===== config.mk =====
export PLATFORM = ihp-sg13g2
export DESIGN_NAME = cga_wrf_rblock_rd16
export DESIGN_NICKNAME = d
export VERILOG_FILES = /design/src/rtl/cga_wrf_rblock_rd16.sv
export SDC_FILE = /design/constraint.sdc
export NUM_CORES = 1
export LEC_CHECK = 0
export ABC_CLOCK_PERIOD_IN_PS = 1450
export BUFFER_PORTS_ARGS = -buffer_cell sg13g2_buf_2
export CAP_MARGIN = 30
export CORE_ASPECT_RATIO = 0.75
export CORE_MARGIN = 20
export CORE_UTILIZATION = 51
export CTS_CLUSTER_DIAMETER = 30
export CTS_CLUSTER_SIZE = 6
export DETAILED_ROUTE_END_ITERATION = 6
export HOLD_SLACK_MARGIN = 0.05
export PLACE_DENSITY = 0.83
export SLEW_MARGIN = 20
export SYNTH_ARGS = -nofsm -noshare
export SYNTH_HDL_FRONTEND = slang
export SYNTH_SLANG_ARGS = --single-unit
export TNS_END_PERCENT = 30

===== constraint.sdc =====
create_clock -name ALUCLK -period 1.45 [get_ports ALUCLK]
set_clock_uncertainty 0.15 [all_clocks]
set_input_delay 0.0725 -clock ALUCLK [delete_from_list [all_inputs] [get_ports ALUCLK]]
set_output_delay 0.0725 -clock ALUCLK [all_outputs]
set_load 0.01 [all_outputs]

===== src/rtl/cga_wrf_rblock_rd16.sv =====
// Read side of the WRF 16-bit register block: parallel RA latch plus an
// LSB-first serial scan-out of the selected register.
module cga_wrf_rblock_rd16 #(
  parameter int unsigned NREG = 8,
  parameter int unsigned SELW = 4
) (
  input  logic                 ALUCLK,
  input  logic                 RESET_N,
  input  logic [NREG*16-1:0]   REGS_IN,
  input  logic [SELW-1:0]      RSEL,
  input  logic                 RD,
  input  logic                 SCAN,
  output logic [15:0]          RA_15_0,
  output logic                 RVALID,
  output logic                 SO,
  output logic                 SBUSY,
  output logic                 SDONE
);

  localparam int unsigned DW = 16;
  localparam int unsigned CW = 4;

  typedef enum logic [1:0] {IDLE, LOAD, SHIFT, DONE} state_t;

  state_t          state;
  logic [DW-1:0]   shreg;
  logic [CW-1:0]   cnt;
  logic [DW-1:0]   sel;

  // Out-of-range selects read as zero.
  always_comb begin
    sel = '0;
    for (int unsigned k = 0; k < NREG; k++) begin
      if (RSEL == SELW'(k)) sel = REGS_IN[DW*k +: DW];
    end
  end

  // SO is registered alongside the shifter so it always equals the new shreg[0].
  always_ff @(posedge ALUCLK) begin
    if (!RESET_N) begin
      RA_15_0 <= '0;
      RVALID  <= 1'b0;
      SO      <= 1'b0;
      SBUSY   <= 1'b0;
      SDONE   <= 1'b0;
      shreg   <= '0;
      cnt     <= '0;
      state   <= IDLE;
    end else begin
      if (RD) begin
        RA_15_0 <= sel;
        RVALID  <= 1'b1;
      end else begin
        RVALID  <= 1'b0;
      end

      case (state)
        IDLE: begin
          SO    <= 1'b0;
          SBUSY <= 1'b0;
          SDONE <= 1'b0;
          if (SCAN) begin
            state <= LOAD;
            shreg <= sel;
            SO    <= sel[0];
            SBUSY <= 1'b1;
            cnt   <= '0;
          end
        end
        LOAD: begin
          state <= SHIFT;
          shreg <= {1'b0, shreg[DW-1:1]};
          SO    <= shreg[1];
          cnt   <= cnt + CW'(1);
        end
        SHIFT: begin
          shreg <= {1'b0, shreg[DW-1:1]};
          cnt   <= cnt + CW'(1);
          if (cnt == CW'(15)) begin
            state <= DONE;
            SO    <= 1'b0;
            SBUSY <= 1'b0;
            SDONE <= 1'b1;
          end else begin
            SO    <= shreg[1];
          end
        end
        DONE: begin
          state <= IDLE;
          SO    <= 1'b0;
          SBUSY <= 1'b0;
          SDONE <= 1'b0;
        end
        default: begin
          state <= IDLE;
          SO    <= 1'b0;
          SBUSY <= 1'b0;
          SDONE <= 1'b0;
        end
      endcase
    end
  end

endmodule


==> metrics.md, run 1 <==
| Metric | Value |
|---|---|
| HPWL after detailed placement | `15000 µm` |
| Least-Margin Pin Slew | `262 ps` |
| Synth Instances | `396` |
| DIE HEIGHT | `134 µm` |
| Hold Vio Cnt, Final | `0` |
| Final cell utilization of the core | `69.5%` |
| Largest family of logic cells by synthesized area | `compound AO/OA/AOI/OAI gates` |
| Clock buffer count from CTS | `9` |
| Area contributors post-synth | `dfrbpq_1, mux2_1, o21ai_1, a221oi_1, a21oi_1` |
| CP max stage cell | `dlygate4sd3_1` |
| Crit path required time | `1390 ps` |
| IO Port Bufs | `155` |
| Max Cap Viol | `0` |
| Critical path origin | `RSEL[3]` |
| Crit path buffers/inverters | `3` |
| Max FO, Critical Path | `8` |
| RSZ-0062 raised after global routing | `false` |
| Hold Slack | `60.2 ps` |
| FP Rows | `24` |
| H-tree Lvls | `3` |
| Top cell type's share of synthesized area | `33.4%` |
| Drt drc | `0` |
| Final WL | `17700 µm` |
| Clk sinks | `41` |
| GRT Total Usage | `10.8%` |
| Mux contribution to synthesized area | `12.2%` |
| Initial antenna violation count | `0` |
| Share of cells above drive strength 1 | `29.8%` |
| Tcrit/Tclk final | `97.0%` |
| I/O Pins | `156` |
| DRT iter0 DRCs | `257` |
| Max clock buf depth | `2` |
| Hold-fix buffers at CTS | `6` |
| Count leader, synth | `o21ai_1` |
| Pre-Repair DR Iteration Count | `5` |
| Vias | `3731` |
| Setup TNS Final | `0 ps` |
| Die Width | `165 µm` |
| Post-Syn Area per Cell | `15.2 µm²` |
| Simple-Gate Fraction of Synth Area | `22.2%` |
| Post-CTS Setup Inserts | `0` |
| Post-synthesis sequential area ratio | `33.4%` |
| GRT Residual Overflow | `0` |
| Critical path's top delay family | `buffers and inverters` |
| CP Capture Type | `flip-flop` |
| Hold WC Path Type | `in2reg` |
| R2R Path Start | `state[0]$_SDFFE_PN0P_` |
| Critical path's most frequent cell | `buf_2` |
| Clock transition at the registers of the reported paths | `50 ps` |
| Leading area contributor after synthesis | `dfrbpq_1` |
| Later-pin clock latency in the skew report | `230 ps` |
| Die area | `0.0222 mm²` |
| Pwr Density | `359 mW/mm²` |
| Clock root buffer master | `buf_4` |
| Max-fanout violation count | `0` |
| Slew Viols, Final | `0` |
| Vias in the first global route | `3909` |
| Yosys warnings | `1` |
| Worst vdd ir | `10100 µV` |
| First-pass GRT wire length | `26800 µm` |
| Compound-Gate Fraction of Synth Area | `22.9%` |
| Initial Utilization | `53.1%` |
| Status | `complete, no violations` |
| Arr. time, crit path | `1350 ps` |
| CTS tree | `built` |
| Post-CTS Resized | `0` |
| Xor/xnor share of the synthesized area | `0%` |
| Largest stage delay, worst path | `370 ps` |
| Hold path start | `REGS_IN[59]` |
| Slack of the critical path | `42.9 ps` |
| Placeable Area | `0.0113 mm²` |
| Final net count | `758` |
| Max frequency | `711 MHz` |
| Max-slew headroom | `89.5%` |
| Largest net degree at the start of global routing | `9` |
| Crit path cell chain | `dlygate4sd3_1, buf_2, buf_2, nand2b_2, nor2_2, a22oi_1, and3_1, a221oi_1` |
| DR WL/cell | `28.3 µm` |
| Vias/cell | `5.95` |
| Static Leak | `0.261 µW` |
| Diodes inserted | `0` |
| Ys flop type | `dfrbpq_1` |
| Hold Path Depth | `4` |
| Layout area overhead | `30.8%` |
| Setup Viol. Count Final | `0` |
| ANT nets after route | `0` |
| Commonest cells post-synth | `o21ai_1, dfrbpq_1, mux2_1, a221oi_1, a21oi_1` |
| Dpl ws | `63.5 ps` |
| Tap Cells | `0` |
| Min Tclk post-route | `1410 ps` |
| FF-to-FF path depth | `6` |
| WS Path Type | `in2reg` |
| Critical path startpoint category | `primary input` |
| Yosys reg bits | `41` |
| GP Congestion | `0.639` |
| Post-synth cell types | `34` |
| Post-Syn Area | `0.00602 mm²` |
| WHS Endpoint | `RA_15_0[11]$_SDFFE_PN0P_` |
| Flop2flop setup slack | `170 ps` |
| FF-to-FF End | `shreg[11]$_SDFFE_PN0P_` |
## routing by layer
layer   global-route usage (%)  wire, µm  up-vias
Metal5                       0         1        -
Metal4                   0.309       657        2
Metal3                    18.4      8450      110
Metal2                    25.4      8630     1709
Metal1                       -         -     1910
## cells by family after synthesis
kind of cell / count (synthesis)
simple gates: 144
other cells: 1
mux: 36
buf+inv: 45
compound gates: 129
flops: 41
## through the flow
step | total power [µW] | instances | cell area [µm²]
after floorplan | 2080 | 436 | 6310
after global placement | 2290 | 605 | 7600
after detailed placement | 2310 | 605 | 7600
after CTS | 2820 | 627 | 7870
after global routing | 2940 | 627 | 7870
final | 2830 | 627 | 7870
## sequential cells by signal (all words and copies together), names as in the netlist
register  flops
state         2
cnt           4
SDONE         1
shreg        15
RA_15_0      16
RVALID        1
SO            1
SBUSY         1
## area by class of cell
type / count / area (µm²)
repair buffers: 210 / 1890
clock buffers: 9 / 131
fillers: 577 / 3450
clock inverters: 7 / 38.1
inverters: 10 / 56.2
tie cells: 41 / 298
multi-input cells: 309 / 3450
flip-flops and latches: 41 / 2010
## tightest hold or removal path: stages
cell	delay, ps
buf_2	50
mux2_1	90
a221oi_1	90
o21ai_1	80
## power breakdown
part	total, µW	switching [µW]	internal [µW]
Combinational	650	321	329
Sequential	1670	39.1	1630
Clock	511	268	242
Total	2830	628	2200
## cells in the final DEF (no fill, tap or decap)
cell type	instances
mux2_1	32
a221oi_1	30
nor2_1	24
nor3_1	15
nand2b_1	25
nor2_2	4
mux4_1	4
nor4_2	3
nor2b_1	7
a21oi_1	27
o21ai_1	49
nand3_1	13
buf_8	1
buf_2	163
nor2b_2	3
nand2b_2	1
tiehi	41
nand2_1	15
a21o_1	3
nor3_2	1
inv_2	1
a22oi_1	20
buf_1	40
dfrbpq_1	41
and3_1	3
or2_1	11
and4_1	2
dlygate4sd3_1	6
and2_1	12
buf_4	9
and2_2	1
nor4_1	2
nand4_1	2
inv_1	16
## worst max-delay path by stage
| stage | endpoint | slack, ps | cells after the start |
|---|---|---|---|
| after CTS | shreg[1]$_SDFFE_PN0P_ | 60 | 8 |
| after detailed placement | shreg[6]$_SDFFE_PN0P_ | 60 | 8 |
| after global placement | shreg[6]$_SDFFE_PN0P_ | 160 | 8 |
| final | shreg[1]$_SDFFE_PN0P_ | 40 | 8 |
| after floorplan | shreg[8]$_SDFFE_PN0P_ | 380 | 7 |
| after global routing | shreg[14]$_SDFFE_PN0P_ | 5 | 7 |
No activity file was read; power rests on OpenSTA's default activity.
==> inputs of run 2 (changes only) <==
==> constraint.sdc (replaced) <==
create_clock -name ALUCLK -period 1.45 [get_ports ALUCLK]
set_clock_uncertainty 0.15 [all_clocks]
set_input_delay 0.145 -clock ALUCLK [delete_from_list [all_inputs] [get_ports ALUCLK]]
set_output_delay 0.145 -clock ALUCLK [all_outputs]
set_load 0.01 [all_outputs]
==> metrics.md, run 2 (same netlist as run 1, synthesis figures left out) <==
| Metric | Value |
|---|---|
| Vias | `3763 (+0.86%)` |
| Placeable Area | `0.0113 mm² (unchanged)` |
| First-pass GRT wire length | `26300 µm (-1.8%)` |
| GP Congestion | `0.634 (-0.78%)` |
| DIE HEIGHT | `134 µm (unchanged)` |
| Max Cap Viol | `0 (unchanged)` |
| Hold WC Path Type | `in2reg` |
| Max clock buf depth | `2 (unchanged)` |
| GRT Total Usage | `10.7% (-0.18 points)` |
| Diodes inserted | `0 (unchanged)` |
| Setup Viol. Count Final | `0 (unchanged)` |
| Hold Vio Cnt, Final | `0 (unchanged)` |
| Max-slew headroom | `89.0% (-0.58 points)` |
| GRT Residual Overflow | `0 (unchanged)` |
| Tcrit/Tclk final | `93.8% (-3.2 points)` |
| Hold path start | `REGS_IN[118]` |
| Drt drc | `0 (unchanged)` |
| CP Capture Type | `flip-flop` |
| I/O Pins | `156 (unchanged)` |
| Final WL | `17400 µm (-2.1%)` |
| Share of cells above drive strength 1 | `29.8% (about the same)` |
| Initial antenna violation count | `0 (unchanged)` |
| Commonest non-fill, non-tap cells in the layout | `buf_2, o21ai_1, dfrbpq_1, tiehi, buf_1` |
| DR WL/cell | `27.8 µm (-1.6%)` |
| Clk sinks | `41 (unchanged)` |
| Metal3 wire length | `8020 µm (-5.0%)` |
| WS Path Type | `in2reg` |
| Later-pin clock latency in the skew report | `230 ps (about the same)` |
| H-tree Lvls | `3 (unchanged)` |
| Post-CTS Setup Inserts | `0 (unchanged)` |
| Min Tclk post-route | `1360 ps (-46.7 ps)` |
| Pre-Repair DR Iteration Count | `4 (-1)` |
| Post-CTS Resized | `0 (unchanged)` |
| Vias in the first global route | `3801 (-2.8%)` |
| Crit path required time | `1380 ps (about the same)` |
| Die Width | `165 µm (unchanged)` |
| Critical path origin | `SCAN` |
| CTS tree | `built` |
| Largest register FFs | `16 (unchanged)` |
| Hold Slack | `110 ps (+50.0 ps)` |
| Pwr Density | `358 mW/mm² (-0.34%)` |
| Vias/cell | `6.03 (+1.3%)` |
| Flop2flop setup slack | `180 ps (about the same)` |
| IO Port Bufs | `155 (unchanged)` |
| Max FO, Critical Path | `8 (unchanged)` |
| DRT iter0 DRCs | `231 (-10%)` |
| Hold-fix buffers at CTS | `3 (-3)` |
| Layout area overhead | `30.5%` |
| Worst vdd ir | `4850 µV (-52%)` |
| ANT nets after route | `0 (unchanged)` |
| Biggest regs | `RA_15_0: 16 flops, shreg: 15 flops, cnt: 4 flops` |
| Least-Margin Pin Slew | `277 ps (+14.6 ps)` |
| Clock root buffer master | `buf_4` |
| Static Leak | `0.255 µW (-2.3%)` |
| Clock transition at the registers of the reported paths | `40 ps (about the same)` |
| Max-fanout violation count | `0 (unchanged)` |
| Status | `complete, no violations` |
| Slew Viols, Final | `0 (unchanged)` |
| Fillcell total | `613 (+6.2%)` |
| HPWL after detailed placement | `15000 µm (+0.13%)` |
| Setup TNS Final | `0 ps (unchanged)` |
| Post-route Metal2 wirelength | `8590 µm (-0.48%)` |
| Largest net degree at the start of global routing | `9 (unchanged)` |
| Die area | `0.0222 mm² (unchanged)` |
| Metal4 Routed Length | `752 µm (+14%)` |
| Initial Utilization | `53.1% (unchanged)` |
| FP Rows | `24 (unchanged)` |
| Biggest register | `RA_15_0` |
| RSZ-0062 raised after global routing | `false` |
| Max frequency | `735 MHz (+3.4%)` |
| R2R Path Start | `state[0]$_SDFFE_PN0P_` |
| Arr. time, crit path | `1290 ps (-60 ps)` |
| Tap Cells | `0 (unchanged)` |
| Clock buffer count from CTS | `9 (unchanged)` |
| Most common cell after layout, fill and taps aside | `buf_2` |
| Final net count | `755 (-0.40%)` |
| Critical path startpoint category | `primary input` |
run 2: cell types whose count changed in the layout (fill, tap and decap cells not counted):
cell and change:
buf_2 -4, buf_8 +2, dlygate4sd3_1 -3, buf_4 +1, buf_1 +1
run 2: path summary, 6_finish.rpt:
path | cells after the start | endpoint
worst min-delay path | 5 | RA_15_0[6]$_SDFFE_PN0P_
worst max register to register | 5 | shreg[3]$_SDFFE_PN0P_
worst min register to register | 2 | RA_15_0[6]$_SDFFE_PN0P_
worst max-delay path | 7 | shreg[3]$_SDFFE_PN0P_
run 2: final cells by class:
type / count / area [µm²] / area share (%)
inverter: 10 / 56.2 / 0.716
sequential: 41 / 2010 / 25.6
clock inverter: 7 / 38.1 / 0.485
timing repair buffer: 207 / 1870 / 23.9
multi-input combinational: 309 / 3450 / 43.9
tie: 41 / 298 / 3.79
clock buffer: 9 / 131 / 1.66
run 2: worst max-delay path: stages:
cell and delay (ps):
dlygate4sd3_1 340, buf_2 100, or2_1 180, buf_2 190
o21ai_1 90, nand2b_1 90, a221oi_1 150
run 2: routing by layer:
layer,track usage [%],vias up,part of all wire (%)
Metal4,0.536,2,4.3
Metal3,17.6,130,46
Metal2,25.4,1727,49
Metal5,0,-,0.052
Metal1,-,1904,-
run 2: through the flow:
step / cell area (µm²) / std cells / worst slack, ps / power (µW) / utilization [%]
after floorplan: 6310 / 436 / 323 / 2080 / -
after global placement: 7640 / 605 / 87.4 / 2290 / 67.5
after detailed placement: 7640 / 605 / 59.3 / 2310 / 67.5
after CTS: 7850 / 624 / 110 / 2820 / 69.4
after global routing: 7850 / 624 / 50.9 / 2920 / 69.4
final: 7850 / 624 / 89.6 / 2810 / 69.4
run 2: report_power, final:
part	total, µW	switching (µW)	internal [µW]
combinational	643	314	329
clock	501	259	242
sequential	1670	39.0	1630
==> inputs of run 3 (changes only) <==
--- a/config.mk
+++ b/config.mk
@@ -5,6 +5,7 @@
 export SDC_FILE = /design/constraint.sdc
 export NUM_CORES = 1
 export LEC_CHECK = 0
+export ABC_AREA = 1
 export ABC_CLOCK_PERIOD_IN_PS = 1450
 export BUFFER_PORTS_ARGS = -buffer_cell sg13g2_buf_2
 export CAP_MARGIN = 30
@@ -14,7 +15,8 @@
 export CTS_CLUSTER_DIAMETER = 30
 export CTS_CLUSTER_SIZE = 6
 export DETAILED_ROUTE_END_ITERATION = 6
-export HOLD_SLACK_MARGIN = 0.05
+export GPL_TIMING_DRIVEN = 1
+export HOLD_SLACK_MARGIN = 0.15
 export PLACE_DENSITY = 0.83
 export SLEW_MARGIN = 20
 export SYNTH_ARGS = -nofsm -noshare
==> metrics.md, run 3 <==
| Metric | Value |
|---|---|
| Status | `complete, no violations` |
| Pwr Density | `347 mW/mm² (-3.0%)` |
| Static Leak | `0.257 µW (+0.89%)` |
| Largest family of logic cells by synthesized area | `simple AND/OR/NAND/NOR gates` |
| Hold Vio Cnt, Final | `0 (unchanged)` |
| Vias | `4138 (+10%)` |
| DIE HEIGHT | `135 µm (+0.62%)` |
| CTS tree | `built` |
| Most common cell after layout, fill and taps aside | `buf_2` |
| Max clock buf depth | `2 (unchanged)` |
| Max frequency | `710 MHz (-3.4%)` |
| Die Width | `167 µm (+0.67%)` |
| Biggest register | `RA_15_0` |
| FP Rows | `24 (unchanged)` |
| Max Cap Viol | `0 (unchanged)` |
| Commonest cells post-synth | `nand3_1, nand2_1, nor2_1, o21ai_1, dfrbpq_1` |
| Share of cells above drive strength 1 | `32.3% (+2.5 points)` |
| Hold WC Path Type | `in2reg` |
| Critical path startpoint category | `primary input` |
| First-pass GRT wire length | `28700 µm (+9.4%)` |
| Crit path cell chain | `buf_2, nor2_2, buf_2, nand3_1, nand2_1, nor2_1, dlygate4sd3_1, nand2_2, nand2_2, a21oi_2` |
| Count leader, synth | `nand3_1` |
| IO Port Bufs | `155 (unchanged)` |
| Metal4 Routed Length | `1290 µm (+72%)` |
| Yosys reg bits | `41 (unchanged)` |
| Initial Utilization | `53.5% (+0.33 points)` |
| Arr. time, crit path | `1370 ps (+80 ps)` |
| Crit path buffers/inverters | `3 (unchanged)` |
| Clock transition at the registers of the reported paths | `40 ps (about the same)` |
| Largest stage delay, worst path | `380 ps (+40 ps)` |
| Max FO, Critical Path | `8 (unchanged)` |
| Total power | `2860 µW (+1.8%)` |
| Post-route Metal2 wirelength | `9620 µm (+12%)` |
| Synth Instances | `482 (+22%)` |
| Worst vdd ir | `4890 µV (+0.90%)` |
| H-tree Lvls | `3 (unchanged)` |
| Slew Viols, Final | `0 (unchanged)` |
| Final net count | `867 (+15%)` |
| Post-synth cell types | `23 (-32%)` |
| HPWL after detailed placement | `15200 µm (+0.99%)` |
| Vias in the first global route | `4185 (+10%)` |
| Commonest non-fill, non-tap cells in the layout | `buf_2, nand3_1, nand2_1, nor2_1, o21ai_1` |
| Compound-Gate Fraction of Synth Area | `11.4% (-12 points)` |
| Placeable Area | `0.0115 mm² (+1.2%)` |
| Setup Viol. Count Final | `0 (unchanged)` |
| GRT Residual Overflow | `0 (unchanged)` |
| Initial antenna violation count | `0 (unchanged)` |
| Clk sinks | `41 (unchanged)` |
| Min Tclk post-route | `1410 ps (+47.9 ps)` |
| I/O Pins | `156 (unchanged)` |
| DRT iter0 DRCs | `347 (+50%)` |
| Pre-Repair DR Iteration Count | `5 (+1)` |
| Simple-Gate Fraction of Synth Area | `43.4% (+21 points)` |
| Post-Syn Area | `0.00612 mm² (+1.8%)` |
| Tap Cells | `0 (unchanged)` |
| Final cell utilization of the core | `72.0% (+2.6 points)` |
| Hold Slack | `162 ps (+51.7 ps)` |
| Ys flop type | `dfrbpq_1` |
| Slack of the critical path | `41.7 ps (-47.9 ps)` |
| Dpl ws | `100 ps (+40.7 ps)` |
| Metal3 wire length | `7560 µm (-5.7%)` |
| Largest register FFs | `16 (unchanged)` |
| Xor/xnor share of the synthesized area | `0% (unchanged)` |
| Tcrit/Tclk final | `97.1% (+3.3 points)` |
| Layout area overhead | `34.6%` |
| Diodes inserted | `0 (unchanged)` |
| Fillcell total | `578 (-5.7%)` |
| Clock buffer count from CTS | `9 (unchanged)` |
| Largest net degree at the start of global routing | `9 (unchanged)` |
| Biggest regs | `RA_15_0: 16 flops, shreg: 15 flops, cnt: 4 flops` |
| GRT Total Usage | `11.3% (+0.67 points)` |
| RSZ-0062 raised after global routing | `true` |
| Mux contribution to synthesized area | `0% (-12 points)` |
| Later-pin clock latency in the skew report | `230 ps (about the same)` |
| Final WL | `18500 µm (+6.4%)` |
| ANT nets after route | `0 (unchanged)` |
| Crit path required time | `1410 ps (+30 ps)` |
| Area contributors post-synth | `dfrbpq_1, nand3_1, nand2_1, buf_8, nor2_1` |
| Dpl cell area | `0.00766 mm² (+0.26%)` |
| Critical path's top delay family | `buffers and inverters` |
| Least-Margin Pin Slew | `356 ps (+79.0 ps)` |
| WS Path Type | `in2reg` |
| Post-Syn Area per Cell | `12.7 µm² (-16%)` |
| DR WL/cell | `25.1 µm (-9.8%)` |
| Die area | `0.0225 mm² (+1.3%)` |
| GP Congestion | `0.621 (-2.1%)` |
| Max-slew headroom | `85.8% (-3.2 points)` |
| CP max stage cell | `dlygate4sd3_1` |
| Layout Cell Area excl Fill | `0.00824 mm² (+4.9%)` |
| Top cell type's share of synthesized area | `32.8% (-0.59 points)` |
| Clock root buffer master | `buf_4` |
| CP Capture Type | `flip-flop` |
| Post-synthesis sequential area ratio | `32.8% (-0.59 points)` |
| Max-fanout violation count | `0 (unchanged)` |
| Vias/cell | `5.62 (-6.8%)` |
| Yosys warnings | `1 (unchanged)` |
| Leading area contributor after synthesis | `dfrbpq_1` |
| Drt drc | `0 (unchanged)` |
==> run 3: changes by cell type after synthesis, moves of 12 or more <==
cell and delta:
nand2_1 +77, nand2b_1 -24, nand2_2 +28, nor2_1 +43, a221oi_1 -29, nand3_1 +100, nor3_1 -14, a22oi_1 -19
and2_1 -12, buf_8 +13, mux2_1 -32, a21oi_1 -14
==> run 3: timing repair <==
item                                   in CTS  in global routing
endpoints found under the hold margin      38                  0
resized for setup                           0                  7
setup buffers                               0                  4
hold buffers                               21                  0
setup endpoints to repair                   0                  8
==> run 3: per-stage QoR <==
step                      std cells  setup TNS (ps)
after CTS                       732               0
after global placement          695               0
final                           736               0
after global routing            736           -63.8
after detailed placement        695               0
after floorplan                 522               0
==> run 3: power breakdown <==
part,internal (µW),total [µW],switching [µW]
Sequential,1660,1700,43.0
Combinational,288,647,359
Clock,243,512,270
==> run 3: final cells by class <==
class	count	area (µm²)	share of cell area, %
Clock buffer	9	131	1.59
Multi-Input combinational cell	387	3360	40.8
Tie cell	41	298	3.61
Timing Repair Buffer	234	2300	27.9
Clock inverter	7	38.1	0.462
Inverter	17	105	1.28
Sequential cell	41	2010	24.4
==> run 3: cell families (layout without fill, tap and decap cells) <==
logic type | Yosys count | count (layout)
AO/OA/AOI/OAI | 71 | 71
flip-flops | 41 | 41
AND/OR/NAND/NOR | 316 | 316
buffers and inverters | 53 | 267
other | 1 | 41
==> run 3: worst paths after layout <==
path | slack, ps | endpoint | startpoint | depth (start not counted)
max | 40 | shreg[10]$_SDFFE_PN0P_ | RSEL[0] | 10
min reg2reg | 160 | cnt[2]$_SDFFE_PN0P_ | cnt[2]$_SDFFE_PN0P_ | 2
max reg2reg | 80 | shreg[7]$_SDFFE_PN0P_ | state[0]$_SDFFE_PN0P_ | 7
min | 160 | RA_15_0[2]$_SDFFE_PN0P_ | REGS_IN[98] | 7
==> run 3: metal layers <==
layer | vias to the layer above | GRT usage, % | part of all wire [%]
Metal1 | 2098 | - | -
Metal2 | 1857 | 30.7 | 52
Metal3 | 179 | 16.1 | 41
Metal4 | 4 | 0.773 | 7.0
Metal5 | - | 0 | 0.022
==> run 3: tightest hold or removal path, cell delays in order <==
cell	delay, ps
buf_2	50
nand3_1	70
nand2_1	40
nor2_1	40
nand2_2	40
nor2_1	30
nor2_1	50
